The PDK used here is IHP SG13G2 with a modified .lib file: the timing, capacitance and power values were changed, while the .lef, .gds and wire RC files are unchanged. All results below are for the modified .lib, and differ from what the original PDK gives.

--- src/rtl/combo_lock_seq.sv ---
// Serial combination lock with overlap-aware code matching.
// Define COMBO_LOCK_LOCKOUT_EN to enable failure counting and the timed lockout.
module combo_lock_seq #(
    parameter int                  CODE_LEN       = 5,
    parameter logic [CODE_LEN-1:0] CODE           = 5'b01011,
    parameter int                  MAX_FAILS      = 3,
    parameter int                  LOCKOUT_CYCLES = 16
) (
    input  logic                             clk,
    input  logic                             rst,
    input  logic                             zero,
    input  logic                             one,
    output logic                             unlocked,
    output logic [$clog2(CODE_LEN+1)-1:0]    state,
    output logic                             locked_out,
    output logic [$clog2(MAX_FAILS+1)-1:0]   fail_count
);

    localparam int KW = $clog2(CODE_LEN + 1);
    localparam int FW = $clog2(MAX_FAILS + 1);

    if (CODE_LEN < 2 || CODE_LEN > 16) begin : g_bad_code_len
        $error("combo_lock_seq: CODE_LEN must be in 2..16");
    end
    if (MAX_FAILS < 1 || MAX_FAILS > 15) begin : g_bad_max_fails
        $error("combo_lock_seq: MAX_FAILS must be in 1..15");
    end
    if (LOCKOUT_CYCLES < 1 || LOCKOUT_CYCLES > 65535) begin : g_bad_lockout
        $error("combo_lock_seq: LOCKOUT_CYCLES must be in 1..65535");
    end

`ifdef COMBO_LOCK_LOCKOUT_EN
    typedef enum logic [1:0] {SEARCH, OPEN, LOCKOUT} fsm_t;
`else
    typedef enum logic [0:0] {SEARCH, OPEN} fsm_t;
`endif

    fsm_t                fsm_q, fsm_d;
    logic [KW-1:0]       k_q, k_d;
    // Only the older CODE_LEN-1 bits are stored; the incoming bit completes the window.
    logic [CODE_LEN-2:0] hist_q, hist_d;
    logic                unlocked_q;

    logic                bit_evt;
    logic [CODE_LEN-1:0] window;
    logic [KW-1:0]       limit;
    logic [KW-1:0]       match_k;
    logic [CODE_LEN-1:0] mask;

`ifdef COMBO_LOCK_LOCKOUT_EN
    localparam int TW = $clog2(LOCKOUT_CYCLES + 1);
    logic [FW-1:0] fail_q, fail_d;
    logic [TW-1:0] timer_q, timer_d;
    logic          locked_q;
`endif

    // Leaving OPEN discards the old history, so the new bit is matched as the first one.
    always_comb begin
        bit_evt = zero ^ one;
        if (fsm_q == OPEN) begin
            window = {{(CODE_LEN-1){1'b0}}, one};
            limit  = '0;
        end else begin
            window = {hist_q, one};
            limit  = k_q;
        end
    end

    // A suffix can only match if it extends the previous match by at most one bit,
    // which also keeps never-written history bits out of the comparison.
    always_comb begin
        match_k = '0;
        mask    = '0;
        for (int j = 1; j <= CODE_LEN; j++) begin
            mask = {CODE_LEN{1'b1}} >> (CODE_LEN - j);
            if (j <= int'(limit) + 1 &&
                ((window & mask) == ((CODE >> (CODE_LEN - j)) & mask))) begin
                match_k = KW'(j);
            end
        end
    end

    always_comb begin
        fsm_d  = fsm_q;
        k_d    = k_q;
        hist_d = hist_q;
`ifdef COMBO_LOCK_LOCKOUT_EN
        fail_d  = fail_q;
        timer_d = timer_q;
`endif
        case (fsm_q)
            SEARCH, OPEN: begin
                if (bit_evt) begin
                    fsm_d  = SEARCH;
                    hist_d = window[CODE_LEN-2:0];
                    k_d    = match_k;
                    if (match_k == KW'(CODE_LEN)) begin
                        fsm_d = OPEN;
`ifdef COMBO_LOCK_LOCKOUT_EN
                        fail_d = '0;
                    end else if (k_q != '0 && match_k <= k_q && fsm_q == SEARCH) begin
                        if (fail_q == FW'(MAX_FAILS - 1)) begin
                            fsm_d   = LOCKOUT;
                            k_d     = '0;
                            hist_d  = '0;
                            fail_d  = '0;
                            timer_d = TW'(LOCKOUT_CYCLES - 1);
                        end else begin
                            fail_d = fail_q + FW'(1);
                        end
`endif
                    end
                end
            end
`ifdef COMBO_LOCK_LOCKOUT_EN
            LOCKOUT: begin
                if (timer_q == '0) begin
                    fsm_d = SEARCH;
                end else begin
                    timer_d = timer_q - TW'(1);
                end
            end
`endif
            default: begin
                fsm_d  = SEARCH;
                k_d    = '0;
                hist_d = '0;
            end
        endcase
    end

    always_ff @(posedge clk) begin
        if (rst) begin
            fsm_q      <= SEARCH;
            k_q        <= '0;
            hist_q     <= '0;
            unlocked_q <= 1'b0;
        end else begin
            fsm_q      <= fsm_d;
            k_q        <= k_d;
            hist_q     <= hist_d;
            unlocked_q <= (fsm_d == OPEN);
        end
    end

`ifdef COMBO_LOCK_LOCKOUT_EN
    always_ff @(posedge clk) begin
        if (rst) begin
            fail_q   <= '0;
            timer_q  <= '0;
            locked_q <= 1'b0;
        end else begin
            fail_q   <= fail_d;
            timer_q  <= timer_d;
            locked_q <= (fsm_d == LOCKOUT);
        end
    end

    assign locked_out = locked_q;
    assign fail_count = fail_q;
`else
    assign locked_out = 1'b0;
    assign fail_count = '0;
`endif

    assign unlocked = unlocked_q;
    assign state    = k_q;

endmodule

--- config.mk ---
export PLATFORM = ihp-sg13g2
export DESIGN_NAME = combo_lock_seq
export DESIGN_NICKNAME = d
export VERILOG_FILES = /design/src/rtl/combo_lock_seq.sv
export SDC_FILE = /design/constraint.sdc
export NUM_CORES = 1
export LEC_CHECK = 0
export BUFFER_PORTS_ARGS = -buffer_cell sg13g2_buf_2
export CAP_MARGIN = 0
export CORE_AREA = 24 24 87 90
export DETAILED_ROUTE_END_ITERATION = 6
export DIE_AREA = 0 0 111 114
export LIB_FILES = /design/modified/sg13g2_stdcell_typ_1p20V_25C.lib
export PLACE_DENSITY = 0.48
export RECOVER_POWER = 25
export SLEW_MARGIN = 5
export SYNTH_ARGS = -nofsm -noshare
export SYNTH_HDL_FRONTEND = slang
export SYNTH_SLANG_ARGS = --single-unit
--- constraint.sdc ---
create_clock -name clk -period 3.05 [get_ports clk]
set_input_delay 0.4575 -clock clk [delete_from_list [all_inputs] [get_ports clk]]
set_output_delay 0.4575 -clock clk [all_outputs]
set_load 0.05 [all_outputs]
--- ihp-sg13g2_excerpts/config.mk ---
# Some lines of ihp-sg13g2/config.mk
# A value set with ?= is a default, which the design's own settings replace.
export DONT_USE_CELLS += \
sg13g2_lgcp_1 \
sg13g2_sighold \
sg13g2_slgcp_1 \
sg13g2_dfrbp_2
export IO_PLACER_V ?= Metal2
export IO_PLACER_H ?= Metal3
export CORE_MARGIN ?= 17.5
export PLACE_DENSITY ?= 0.65
export MIN_ROUTING_LAYER    ?= Metal2
export MAX_ROUTING_LAYER    ?= Metal5
--- ihp-sg13g2_excerpts/tech.lef ---
# Some lines of ihp-sg13g2/lef/sg13g2_tech.lef
LAYER Metal2
  TYPE ROUTING ;
  DIRECTION VERTICAL ;
  PITCH 0.48 ;
  WIDTH 0.20 ;
END Metal2
LAYER Metal3
  TYPE ROUTING ;
  DIRECTION HORIZONTAL ;
  PITCH 0.42 ;
  WIDTH 0.20 ;
END Metal3
LAYER Metal4
  TYPE ROUTING ;
  DIRECTION VERTICAL ;
  PITCH 0.48 ;
  WIDTH 0.20 ;
END Metal4
LAYER Metal5
  TYPE ROUTING ;
  DIRECTION HORIZONTAL ;
  PITCH 0.42 ;
  WIDTH 0.20 ;
END Metal5
# Some lines of ihp-sg13g2/lef/sg13g2_stdcell.lef
SITE CoreSite
  CLASS CORE ;
  SIZE 0.48 BY 3.78 ;
END CoreSite
--- ihp-sg13g2_excerpts/setRC.tcl ---
# Some lines of ihp-sg13g2/setRC.tcl
# kohm/um and pF/um, for estimates until the routed wires are extracted.
set_layer_rc -layer Metal2 -resistance 2.53519E-03 -capacitance 1.69121E-04
set_layer_rc -layer Metal3 -resistance 1.54329E-03 -capacitance 1.82832E-04
set_layer_rc -layer Metal4 -resistance 6.31424E-04 -capacitance 1.66454E-04
set_layer_rc -layer Metal5 -resistance 6.84051E-04 -capacitance 8.57431E-05
set_wire_rc -signal -resistance 2.07259E-03 -capacitance 1.73072E-04
set_wire_rc -clock -resistance 2.48603E-03 -capacitance 1.44812E-04
--- ihp-sg13g2_excerpts/modified/cells.lib ---
/* modified .lib: these are not the original PDK's values */
/* Excerpt of the modified library that the flow read. It holds, for a selection of cell families,
   the type with the most total area after synthesis (run 1). It also covers part of the worst setup
   path after layout (run 1). Delay tables are given for some arcs of that path, cut to the rows and
   columns near its slews and loads. The other tables are samples, cut to their first index points.
   Other cells, attributes and tables are omitted. */
/* /design/modified/sg13g2_stdcell_typ_1p20V_25C.lib (modified) */
library (sg13g2_stdcell_typ_1p20V_25C) {
  delay_model : table_lookup;
  capacitive_load_unit (1,pf);
  leakage_power_unit : "1pW";
  time_unit : "1ns";
  voltage_unit : "1V";
  input_threshold_pct_fall : 50;
  input_threshold_pct_rise : 50;
  nom_voltage : 1.2;
  output_threshold_pct_fall : 50;
  output_threshold_pct_rise : 50;
  slew_lower_threshold_pct_fall : 20;
  slew_lower_threshold_pct_rise : 20;
  slew_upper_threshold_pct_fall : 80;
  slew_upper_threshold_pct_rise : 80;
  power_lut_template (POWER_7x7ds1) {
    variable_1 : input_transition_time;
    variable_2 : total_output_net_capacitance;
  }
  lu_table_template (TIMING_DELAY_7x7ds1) {
    variable_1 : input_net_transition;
    variable_2 : total_output_net_capacitance;
  }
  power_lut_template (passive_POWER_7x1ds1) {
    variable_1 : input_transition_time;
  }
  cell (sg13g2_a21oi_1) {
    area : 9.072;
    cell_leakage_power : 209.493;
    pin (Y) {
      direction : "output";
      function : "!((A1*A2)+B1)";
      max_capacitance : 0.3;
      timing () {
        related_pin : "A1";
        timing_sense : negative_unate;
        timing_type : combinational;
        cell_rise (TIMING_DELAY_7x7ds1) {
          index_1 ("0.0186, 0.0966, 0.174");
          index_2 ("0.001, 0.0234, 0.039");
          values ( \
            "0.050663, 0.192999, 0.290235", \
            "0.0784596, 0.228055, 0.325749", \
            "0.0936755, 0.257528, 0.356465" \
          );
        }
      }
      internal_power () {
        related_pin : "B1";
        rise_power (POWER_7x7ds1) {
          index_1 ("0.0186, 0.0966, 0.174");
          index_2 ("0.001, 0.0234, 0.039");
          values ( \
            "0.00427727, 0.00513068, 0.00505195", \
            "0.0041639, 0.00465602, 0.00474763", \
            "0.00445762, 0.00451002, 0.0046235" \
          );
        }
      }
    }
    pin (A1) {
      direction : "input";
      capacitance : 0.00262211;
    }
    pin (A2) {
      direction : "input";
      capacitance : 0.00265306;
    }
    pin (B1) {
      direction : "input";
      capacitance : 0.00250411;
    }
  }
  cell (sg13g2_and4_1) {
    area : 14.5152;
    cell_leakage_power : 165.581;
    pin (X) {
      direction : "output";
      function : "(A*B*C*D)";
      max_capacitance : 0.3;
      timing () {
        related_pin : "A";
        timing_sense : positive_unate;
        timing_type : combinational;
        cell_rise (TIMING_DELAY_7x7ds1) {
          index_1 ("0.0186, 0.0966, 0.174");
          index_2 ("0.001, 0.0234");
          values ( \
            "0.105818, 0.182885", \
            "0.13379, 0.211494", \
            "0.156635, 0.235192" \
          );
        }
      }
    }
    pin (A) {
      direction : "input";
      capacitance : 0.00227498;
    }
    pin (B) {
      direction : "input";
      capacitance : 0.00239596;
    }
    pin (C) {
      direction : "input";
      capacitance : 0.00239154;
    }
    pin (D) {
      direction : "input";
      capacitance : 0.00239918;
    }
  }
  cell (sg13g2_buf_1) {
    area : 7.2576;
    cell_leakage_power : 142.309;
    pin (X) {
      direction : "output";
      function : "A";
      max_capacitance : 0.3;
    }
    pin (A) {
      direction : "input";
      capacitance : 0.00251236;
    }
  }
  cell (sg13g2_buf_2) {
    area : 9.072;
    pin (X) {
      direction : "output";
      function : "A";
      max_capacitance : 0.6;
      timing () {
        related_pin : "A";
        timing_sense : positive_unate;
        timing_type : combinational;
        cell_rise (TIMING_DELAY_7x7ds1) {
          index_1 ("0.0966, 0.174, 0.3294, 0.6408");
          index_2 ("0.0468, 0.078, 0.1296");
          values ( \
            "0.151545, 0.191765, 0.257914", \
            "0.175195, 0.215476, 0.281707", \
            "0.21134, 0.250965, 0.31681", \
            "0.264729, 0.303939, 0.369125" \
          );
        }
      }
    }
    pin (A) {
      direction : "input";
      capacitance : 0.00290738;
    }
  }
  cell (sg13g2_dfrbpq_1) {
    area : 48.9888;
    cell_leakage_power : 658.566;
    pin (Q) {
      direction : "output";
      function : "IQ";
      max_capacitance : 0.3;
      timing () {
        related_pin : "CLK";
        timing_sense : non_unate;
        timing_type : rising_edge;
        cell_rise (TIMING_DELAY_7x7ds1) {
          index_1 ("0.0186, 0.0966, 0.174");
          index_2 ("0.0234, 0.039");
          values ( \
            "0.332334, 0.397308", \
            "0.389553, 0.454701", \
            "0.427875, 0.493007" \
          );
        }
      }
    }
    pin (CLK) {
      direction : "input";
      capacitance : 0.00293586;
      internal_power () {
        rise_power (passive_POWER_7x1ds1) {
          index_1 ("0.0186, 0.0966");
          values ( \
            "0.0167911, 0.016204" \
          );
        }
      }
    }
    pin (D) {
      direction : "input";
      capacitance : 0.0015048;
    }
    pin (RESET_B) {
      direction : "input";
      capacitance : 0.00539186;
    }
    ff (IQ,IQN) {
      clear : "RESET_B'";
      clocked_on : "CLK";
      next_state : "D";
    }
  }
  cell (sg13g2_inv_1) {
    area : 5.4432;
    cell_leakage_power : 73.0837;
    pin (Y) {
      direction : "output";
      function : "!(A)";
      max_capacitance : 0.3;
      timing () {
        related_pin : "A";
        timing_sense : negative_unate;
        timing_type : combinational;
        cell_rise (TIMING_DELAY_7x7ds1) {
          index_1 ("0.0186, 0.0966, 0.174");
          index_2 ("0.001, 0.0234, 0.039");
          values ( \
            "0.0300245, 0.123949, 0.18708", \
            "0.0581568, 0.185973, 0.251619", \
            "0.0722106, 0.235104, 0.308406" \
          );
        }
      }
    }
    pin (A) {
      direction : "input";
      capacitance : 0.00295347;
    }
  }
  cell (sg13g2_nand2_1) {
    area : 7.2576;
    cell_leakage_power : 149.492;
    pin (Y) {
      direction : "output";
      function : "!(A*B)";
      max_capacitance : 0.3;
      timing () {
        related_pin : "A";
        timing_sense : negative_unate;
        timing_type : combinational;
        cell_rise (TIMING_DELAY_7x7ds1) {
          index_1 ("0.0186, 0.0966, 0.174");
          index_2 ("0.001, 0.0234, 0.039");
          values ( \
            "0.0293062, 0.11205, 0.167824", \
            "0.0563802, 0.167072, 0.224835", \
            "0.0698913, 0.210667, 0.27533" \
          );
        }
      }
      internal_power () {
        related_pin : "B";
        rise_power (POWER_7x7ds1) {
          index_1 ("0.0186, 0.0966");
          index_2 ("0.001, 0.0234");
          values ( \
            "0.00295395, 0.00317737", \
            "0.00272294, 0.00297123" \
          );
        }
      }
    }
    pin (A) {
      direction : "input";
      capacitance : 0.00285707;
    }
    pin (B) {
      direction : "input";
      capacitance : 0.00294834;
    }
  }
  cell (sg13g2_nor3_1) {
    area : 9.072;
    cell_leakage_power : 199.677;
    pin (Y) {
      direction : "output";
      function : "!(A+B+C)";
      max_capacitance : 0.3;
      timing () {
        related_pin : "A";
        timing_sense : negative_unate;
        timing_type : combinational;
        cell_rise (TIMING_DELAY_7x7ds1) {
          index_1 ("0.0186, 0.0966");
          index_2 ("0.001, 0.0234, 0.039");
          values ( \
            "0.0913523, 0.327966, 0.490449", \
            "0.121785, 0.360551, 0.523543" \
          );
        }
      }
    }
    pin (A) {
      direction : "input";
      capacitance : 0.00270988;
    }
    pin (B) {
      direction : "input";
      capacitance : 0.00272003;
    }
    pin (C) {
      direction : "input";
      capacitance : 0.00260888;
    }
  }
  cell (sg13g2_o21ai_1) {
    area : 9.072;
    cell_leakage_power : 157.034;
    pin (Y) {
      direction : "output";
      function : "!((A1+A2)*B1)";
      max_capacitance : 0.3;
      timing () {
        related_pin : "A1";
        timing_sense : negative_unate;
        timing_type : combinational;
        cell_rise (TIMING_DELAY_7x7ds1) {
          index_1 ("0.0186, 0.0966");
          index_2 ("0.001, 0.0234");
          values ( \
            "0.0915729, 0.306369", \
            "0.130627, 0.350764" \
          );
        }
      }
    }
    pin (A1) {
      direction : "input";
      capacitance : 0.00360756;
    }
    pin (A2) {
      direction : "input";
      capacitance : 0.00357444;
    }
    pin (B1) {
      direction : "input";
      capacitance : 0.0034343;
    }
  }
  cell (sg13g2_or3_1) {
    area : 12.7008;
    cell_leakage_power : 237.75;
    pin (X) {
      direction : "output";
      function : "(A+B+C)";
      max_capacitance : 0.3;
      timing () {
        related_pin : "A";
        timing_sense : positive_unate;
        timing_type : combinational;
        cell_rise (TIMING_DELAY_7x7ds1) {
          index_1 ("0.0186, 0.0966");
          index_2 ("0.001, 0.0234, 0.039");
          values ( \
            "0.0948979, 0.19433, 0.258583", \
            "0.155, 0.255011, 0.319206" \
          );
        }
      }
    }
    pin (A) {
      direction : "input";
      capacitance : 0.00254235;
    }
    pin (B) {
      direction : "input";
      capacitance : 0.00247708;
    }
    pin (C) {
      direction : "input";
      capacitance : 0.00235502;
    }
  }
  cell (sg13g2_tiehi) {
    area : 7.2576;
    cell_leakage_power : 62.7114;
    pin (L_HI) {
      direction : "output";
      function : "1";
    }
  }
  cell (sg13g2_xnor2_1) {
    area : 14.5152;
    cell_leakage_power : 292.15;
    pin (Y) {
      direction : "output";
      function : "!(A^B)";
      max_capacitance : 0.3;
      timing () {
        related_pin : "A";
        timing_sense : non_unate;
        timing_type : combinational;
        cell_rise (TIMING_DELAY_7x7ds1) {
          index_1 ("0.0186, 0.0966, 0.174");
          index_2 ("0.001, 0.0234, 0.039");
          values ( \
            "0.0543961, 0.186415, 0.276347", \
            "0.0819378, 0.218583, 0.308879", \
            "0.0990472, 0.246367, 0.337443" \
          );
        }
      }
    }
    pin (A) {
      direction : "input";
      capacitance : 0.0047223;
    }
    pin (B) {
      direction : "input";
      capacitance : 0.00427418;
    }
  }
}
Results with the modified .lib:
## Cells and area after synthesis (run 1), for the excerpt's cell types

Cells by type:

| library cell | count | area of all instances (µm²) |
|---|---|---|
| dfrbpq_1 | 8 | 391.9 |
| a21oi_1 | 6 | 54.4 |
| nand2_1 | 7 | 50.8 |
| nor3_1 | 5 | 45.4 |
| buf_1 | 3 | 21.8 |
| o21ai_1 | 2 | 18.1 |
| and4_1 | 1 | 14.5 |
| xnor2_1 | 1 | 14.5 |
| or3_1 | 1 | 12.7 |
| tiehi | 1 | 7.3 |
| inv_1 | 1 | 5.4 |
| other types (10) | 19 | 194.1 |
| all cells | 55 | 831.0 |

## Slew, load and delay along the final worst setup path (run 1)

Loads are pin plus wire capacitance. Wire resistance can move a delay away from a plain table lookup.

- Kind: reg-to-output
- Clock arrival at the launching flip-flop: 0.1377 ns

Arcs:

| library cell | timing arc | edges | wire delay to the input (ns) | slew at the input (ns) | fanout | load (pF) | cell delay (ns) |
|---|---|---|---|---|---|---|---|
| dfrbpq_1 | CLK->Q | rise->rise | 0.0000 | 0.0422 | 7 | 0.0314 | 0.3825 |
| buf_2 | A->X | rise->rise | 0.0002 | 0.1988 | 1 | 0.0526 | 0.1880 |

- Arrival: 0.7092 ns
- Data required time: 2.5925 ns
- Slack: 1.8833 ns

Results with the modified .lib:
==> impl_metrics.yaml, run 1 <==
floorplan:
  fp-row-count: 16
  start_util_pct: 21.85
  die_w_um: 111
  fp.dieH_um: 114
  core-area_mm2: 0.003803
  dieArea_mm2: 0.01265
  n_tap_cell: 0
  ioPinCount: 11
critical_path:
  r2r.worst_path.cells: 4
  critPathMaxStageDelay_ns: 0.38
  cpMaxStageDelayCell: "dfrbpq_1"
  critPathMaxFanout: 7
  r2r-start: "hist_q[2]"
  worst_setup_path_start_kind: "register"
  path_cells: "buf_2"
  required_ns: 2.59
  cp-end-kind: "output port"
  critical-path-top-delay-family: "flip-flops"
  cp.buffers_inverters: 1
  path_class: "reg -> out"
  r2r_slack_ns: 1.95
  critPathArrivalTime_ns: 0.71
  r2r_end: "state[2]"
timing:
  period_share_pct: 38.25
  worst_pin_slew_ns: 0.2824
  rsz0062_at_grt: "no"
  setup_viol_count_final: 0
  drv_slew: 0
  setup_tns_ns: 0
  worst_slack_ns: 1.883
  finalWorstPathRequiredPeriod_ns: 1.167
  relSlewSlack_pct: 88.74
  worst_clock_skew_ns: 0.001290
  drv_fanout: 0
  fmax_ghz: 0.8571
  finalHoldViolCount: 0
layout:
  n_antenna_cell: 0
  layout_common_cells: "8 x buf_2, 8 x dfrbpq_1, 8 x tiehi, 7 x nand2_1, 6 x a21oi_1"
  seq_area_um2: 391.9
  drive_above_1_share_pct: 15.49
  multi_input_comb_area_um2: 391.9
  layout.nets: 77
  nFillCells: 289
  areaGrowthSynthToFinish_pct: 15.07
clocking:
  ctsResizeCount: 0
  clockBufferDepth: 2
  numClockSinks: 8
  clk_pin_slew_worst_paths_ns: 0.04
  cts-buffers-inserted: 3
  clockRootBuffer: "buf_2"
  clk_latency_ns: 0.14
  cts_tree: "done"
  cts_max_level: 1
  hold_buffers: 0
  cts_setup_buffers: 0
job:
  maxCapViolations: 0
grt:
  grt.total_usage_pct: 1.865
  grt_first_pass_wirelength_um: 2383
  gr-total-overflow: 0
  grt_pass1_vias: 367
  grt_max_degree: 9
  antenna_found_initial: 0
synthesis:
  synth_sequential_area_ratio_pct: 47.16
  synth_warnings: 1
  synth_top_cell_area_share_pct: 47.16
  syn_area_um2: 831.0
  syn_avg_cell_area_um2: 15.11
  netlist_instances: 55
  ys_ff_latch: 8
  synthTopCellsByArea: "dfrbpq_1 47%, a21oi_1 6.6%, nand2_1 6.1%, nor3_1 5.5%, nor2_1 4.4%"
  yosysTopAreaCell: "dfrbpq_1"
  yosysUniqueCellTypes: 21
place:
  port_buffers: 7
  place_congestion: 0.4774
  place_hpwl_um: 1204
  post-place-ws_ns: 1.761
worst_hold_path:
  min_path_type: "reg -> reg"
  hold_path_end: "hist_q[3]"
  holdPathStages: 2
  worstHoldStart: "hist_q[3]"
route:
  topRoutingLayerUsed: "Metal3"
  vias: 382
  routed_via_density: 5.380
  post-route-drc-count: 0
  drt_wl_total_um: 1504
  drtIter0Drc: 35
  firstDrtPassIters: 4
  route.metal4.wl_um: 0
  wl_metal3_um: 674
  wl_per_cell_um: 21.18
  ant_nets: 0
  drt-metal2-wl_um: 830
power:
  powerDensity_mw_per_mm2: 338.1
  peakVddDrop_mv: 1.739
  finalPower_uw: 323.2
  p_leak_uw: 0.1946
outcome:
  status: "complete, no violations"
flip-flops by register name (all words and copies together) (netlist names):
name and cells:
hist_q 4, state 3, unlocked 1
how the worst max path moves through the flow:
| stage | from | end | slack [ns] | cells after the start |
|---|---|---|---|---|
| after global placement | one | hist_q[2] | 1.76 | 5 |
| after floorplan | state[2] | state[2] | 1.83 | 4 |
| after global routing | state[2] | state[0] | 1.77 | 4 |
| final | unlocked | unlocked | 1.88 | 1 |
| after detailed placement | one | hist_q[2] | 1.76 | 5 |
| after CTS | unlocked | unlocked | 1.88 | 1 |
per-layer routing:
layer	global-route usage, %	vias up
Metal5	0	-
Metal4	0	0
Metal3	3.211	0
Metal2	4.396	169
Metal1	-	213
power by group:
group          switching (µW)  internal [µW]  total, µW
Clock                    22.1           39.5       61.8
Combinational            19.5           15.7       35.2
Sequential               2.99            223        226
Total                    44.6            278        323
through the flow:
step	instances	hold slack [ns]	cell area (µm²)	utilization [%]
5_1_grt	71	0.4651	956.2	25.14
3_5_place_dp	68	0.4189	938.0	24.67
4_1_cts	71	0.4390	965.3	25.38
6_report	71	0.4301	956.2	25.14
2_1_floorplan	64	0.3814	896.3	-
3_3_place_gp	68	0.4200	938.0	24.67
Yosys cell counts, drive strengths merged:
cell type	number
nand3b	2
and4	1
nor2b	5
a22oi	1
inv	1
buf	3
nor3	6
a21oi	6
o21ai	2
xnor2	1
tiehi	1
tielo	1
dfrbpq	8
nand2	7
or2	1
or3	1
nor4	1
nor2	5
nand2b	2
layout make-up:
cell class,count,area share (%)
clock buffers,3,2.846
inverters,1,0.5693
multi-input cells,41,40.99
flip-flops and latches,8,40.99
tie cells,11,8.349
repair buffers,7,6.262
cells by family (layout without fill, tap and decap cells):
logic type	count (synthesis)	after routing	share of synthesized area [%]
and+or+nand+nor	31	31	36.03
buffers and inverters	4	11	3.275
AOI/OAI and AO/OA	9	9	10.04
xor gates and xnor gates	1	1	1.747
DFF	8	8	47.16
other	2	11	1.747
(Power assumes the default switching activity.)
==> run 2, diff against run 1 <==
Settings changed: PLACE_DENSITY 0.48 to 0.49.
Clock period 3.05 ns to 1 ns, I/O delays scaled along.
Results with the modified .lib:
==> impl_metrics.yaml, run 2 (synthesized netlist as in run 1, its figures left out) <==
route:
  ant_nets: 0
  drtIter0Drc: 26
  routed_via_density: 5.136
  wl_per_cell_um: 19.23
  drt_wl_total_um: 1558
  vias: 416
  post-route-drc-count: 0
  firstDrtPassIters: 3
layout:
  regMostFlops: "hist_q"
  largest_reg_flops: 4
  fin_util_pct: 27.91
  final_area_mm2: 0.001061
  layout.nets: 86
  nFillCells: 277
  layout_common_cells: "11 x buf_2, 9 x buf_1, 8 x tiehi, 7 x nand2_1"
  areaGrowthSynthToFinish_pct: 27.73
  n_antenna_cell: 0
  drive_above_1_share_pct: 27.16
  instances_no_fill: 81
  final_common_cell: "buf_2"
clocking:
  cts_max_level: 1
  clk_pin_slew_worst_paths_ns: 0.05
  clk_latency_ns: 0.15
  numClockSinks: 8
  cts_tree: "done"
  cts_setup_buffers: 0
  clockRootBuffer: "buf_2"
  clockBufferDepth: 2
  hold_buffers: 0
  cts-buffers-inserted: 3
floorplan:
  fp-row-count: 16
  die_w_um: 111
  start_util_pct: 21.85
  core-area_mm2: 0.003803
  ioPinCount: 11
  dieArea_mm2: 0.01265
  fp.dieH_um: 114
  n_tap_cell: 0
timing:
  drv_fanout: 0
  worst_slack_ns: -0.02706
  finalWorstPathRequiredPeriod_ns: 1.027
  rsz0062_at_grt: "yes"
  worst_pin_slew_ns: 0.2152
  finalHoldViolCount: 0
  fmax_ghz: 0.9737
  drv_slew: 0
  period_share_pct: 102.7
  worst_clock_skew_ns: 0.002869
  relSlewSlack_pct: 91.42
  setup_viol_count_final: 2
place:
  port_buffers: 7
  post-place-ws_ns: -0.005383
  place_hpwl_um: 1225
  placed_area_mm2: 0.001012
  numPlacedInstances: 77
  place_congestion: 0.4897
power:
  peakVddDrop_mv: 9.065
  p_leak_uw: 0.1909
  powerDensity_mw_per_mm2: 982.6
critical_path:
  required_ns: 0.97
  critPathArrivalTime_ns: 1.00
  r2r_slack_ns: -0.03
  critPathMaxFanout: 3
  cp-end-kind: "register"
  worst_setup_path_start_kind: "register"
  path_class: "reg -> reg"
outcome:
  violations: "setup timing"
  status: "finished, violations left"
worst_hold_path:
  min_path_type: "in -> reg"
grt:
  gr-total-overflow: 0
  grt_first_pass_wirelength_um: 2678
  grt_max_degree: 9
  grt_pass1_vias: 462
  antenna_found_initial: 0
  grt.total_usage_pct: 2.030
job:
  maxCapViolations: 0
-- run 2: changes by cell type in the layout (fill, tap and decap cells not counted) --
cell and delta:
buf_2 +3, nor4_2 +1, nand2b_1 -1, nor4_1 -1, buf_1 +7, dfrbpq_1 -6, dfrbpq_2 +6, nand2b_2 +1
-- run 2: final cells by class --
cell class | count | area (µm²) | share of cell area, %
Clock buffer | 4 | 34.47 | 3.248
Inverter | 1 | 5.443 | 0.5128
Multi-Input combinational cell | 41 | 408.2 | 38.46
Sequential cell | 8 | 402.8 | 37.95
Tie cell | 11 | 79.83 | 7.521
Timing Repair Buffer | 16 | 130.6 | 12.31
-- run 2: final timing paths --
check / from / to / cells after the start
setup / recovery: hist_q[2] / state[1] / 4
hold / removal: rst / hist_q[3] / 2
setup reg to reg: hist_q[2] / state[1] / 4
hold reg to reg: hist_q[3] / hist_q[3] / 2
-- run 2: worst max-delay path, stage by stage, from the launching register on --
cell	delay (ns)
dfrbpq_2	0.29
or2_1	0.19
or3_1	0.23
a22oi_1	0.08
nor3_1	0.06
-- run 2: repair_timing --
item,4_1_cts,5_1_grt
endpoints found under the hold margin,0,0
setup endpoints to repair,2,4
resized for setup,2,1
pin swaps,2,1
-- run 2: report_power, final --
group | internal, µW | switching, µW
registers | 686 | 7.67
clock network | 144 | 77.6
logic | 64.2 | 63.9
-- run 2: through the flow --
stage	hold slack, ns	power, µW	TNS, ns
floorplan	0.2223	785.3	-0.1013
detailed placement	0.3562	827.3	-0.005383
CTS	0.1864	1049	-0.05149
global route	0.1919	1079	-0.3076
global placement	0.3617	829.1	-0.02620
finish	0.1871	1043	-0.04985
-- run 2: layer usage --
layer	share of wire, %	wire, µm	GRT usage, %
Metal3	54	847	3.893
Metal2	45	707	4.242
Metal4	0.19	3	0
Metal5	0	0	0
==> run 3, diff against run 2 <==
Settings changed: CELL_PAD_IN_SITES_DETAIL_PLACEMENT from default to 1, CELL_PAD_IN_SITES_GLOBAL_PLACEMENT from default to 1, PLACE_DENSITY 0.49 to 0.57, TNS_END_PERCENT from default to 20.
Results with the modified .lib:
==> impl_metrics.yaml, run 3 (synthesized netlist as in run 1, its figures left out) <==
outcome:
  status: "finished, violations left"
  violations: "setup timing"
critical_path:
  required_ns: 0.97
  r2r.worst_path.cells: 4
  worst_setup_path_start_kind: "register"
  path_class: "reg -> reg"
  critPathArrivalTime_ns: 1.00
  cp-end-kind: "register"
  critPathMaxFanout: 3
grt:
  grt.total_usage_pct: 2.095
  antenna_found_initial: 0
  grt_pass1_vias: 466
  grt_first_pass_wirelength_um: 2793
  gr-total-overflow: 0
  grt_max_degree: 9
clocking:
  hold_buffers: 0
  cts_tree: "done"
  clockRootBuffer: "buf_2"
  cts-buffers-inserted: 3
  clk_pin_slew_worst_paths_ns: 0.06
  clk_latency_ns: 0.15
  clockBufferDepth: 2
  cts_max_level: 1
  numClockSinks: 8
power:
  p_leak_uw: 0.1839
  power_switching_share_pct: 14.62
  clock_power_share_pct: 21.4
  p_int_uw: 897.5
  p_sw_uw: 153.7
  peakVddDrop_mv: 3.328
  p_comb_share_pct: 12.7
  powerDensity_mw_per_mm2: 965.8
  seqPwrFrac_pct: 65.9
floorplan:
  fp.dieH_um: 114
  start_util_pct: 21.85
  n_tap_cell: 0
  die_w_um: 111
  fp-row-count: 16
  dieArea_mm2: 0.01265
  ioPinCount: 11
  core-area_mm2: 0.003803
layout:
  regMostFlops: "hist_q"
  drive_above_1_share_pct: 30.12
  layout_common_cells: "12 x buf_2, 10 x buf_1, 8 x tiehi, 7 x nand2_1"
  areaGrowthSynthToFinish_pct: 31.00
  layout.nets: 88
  n_antenna_cell: 0
  final_common_cell: "buf_2"
  final_area_mm2: 0.001089
  largest_reg_flops: 4
worst_hold_path:
  min_path_type: "in -> reg"
  holdPathStages: 2
place:
  placed_area_mm2: 0.001022
  port_buffers: 7
  place_congestion: 0.4783
  place_hpwl_um: 1329
timing:
  rsz0062_at_grt: "yes"
  period_share_pct: 103.5
  worst_pin_slew_ns: 0.2285
  setup_viol_count_final: 2
  worst_slack_ns: -0.03486
  hold_ws_ns: 0.1929
  finalHoldViolCount: 0
  drv_fanout: 0
  fmax_ghz: 0.9663
  drv_slew: 0
  worst_clock_skew_ns: 0.008413
  finalWorstPathRequiredPeriod_ns: 1.035
  relSlewSlack_pct: 90.89
route:
  drtIter0Drc: 19
  vias: 442
  post-route-drc-count: 0
  firstDrtPassIters: 4
  ant_nets: 0
  drt_wl_total_um: 1745
  routed_via_density: 5.325
  wl_per_cell_um: 21.02
job:
  maxCapViolations: 0
run 3: changes by cell type in the layout (fill, tap and decap cells not counted):
cell,previous run,this run
nor2b_1,4,3
buf_2,11,12
nor3_1,5,4
buf_1,9,10
nor2b_2,1,2
nor3_2,1,2
run 3: per-stage QoR:
| stage | util, % | worst slack, ns | std cells | TNS (ns) | total power, µW |
|---|---|---|---|---|---|
| after floorplan | - | -0.04720 | 64 | -0.1202 | 785.3 |
| after global placement | 26.86 | -0.01502 | 78 | -0.01880 | 830.8 |
| after detailed placement | 26.86 | -0.02077 | 78 | -0.02519 | 829.1 |
| after CTS | 28.15 | -0.02312 | 83 | -0.04142 | 1054 |
| after global routing | 28.63 | -0.1302 | 83 | -0.3564 | 1090 |
| final | 28.63 | -0.03486 | 83 | -0.06330 | 1051 |
run 3: power by group through the flow:
stage / registers, µW / clock network [µW] / logic [µW]
2_1_floorplan: 715 / 0 / 70.2
3_3_place_gp: 701 / 0 / 130
3_5_place_dp: 701 / 0 / 128
4_1_cts: 693 / 231 / 131
5_1_grt: 692 / 253 / 145
6_report: 693 / 225 / 134
run 3: critical path: stages (launching register included):
cell and delay (ns):
dfrbpq_2 0.29, or2_1 0.19, or3_1 0.23, a22oi_1 0.09, nor3_1 0.07
run 3: final timing paths:
path | end | startpoint | slack (ns)
max | state[1] | hist_q[0] | -0.03
min reg2reg | hist_q[3] | hist_q[3] | 0.43
max reg2reg | state[1] | hist_q[0] | -0.03
min | hist_q[1] | rst | 0.19
run 3: timing repair:
item                                    in CTS  in global routing
pin swaps                                    0                  1
setup buffers                                1                  0
gates resized for setup                      3                  2
endpoints found under the setup margin       4                  4
run 3: area by class of cell:
class	count	area, µm²
Clock buffer	4	34.47
Inverter	1	5.443
Multi-Input combinational cell	41	419.1
Fill cell	293	2714
Sequential cell	8	402.8
Tie cell	11	79.83
Timing Repair Buffer	18	147.0
run 3: layer usage:
metal   share of wire (%)  GRT usage [%]  wire (µm)  up-vias
Metal5                  0              0          0        -
Metal3                 49          3.552        862        7
Metal4                2.3              0         41        0
Metal2                 48          5.013        841      199
Metal1                  -              -          -      236
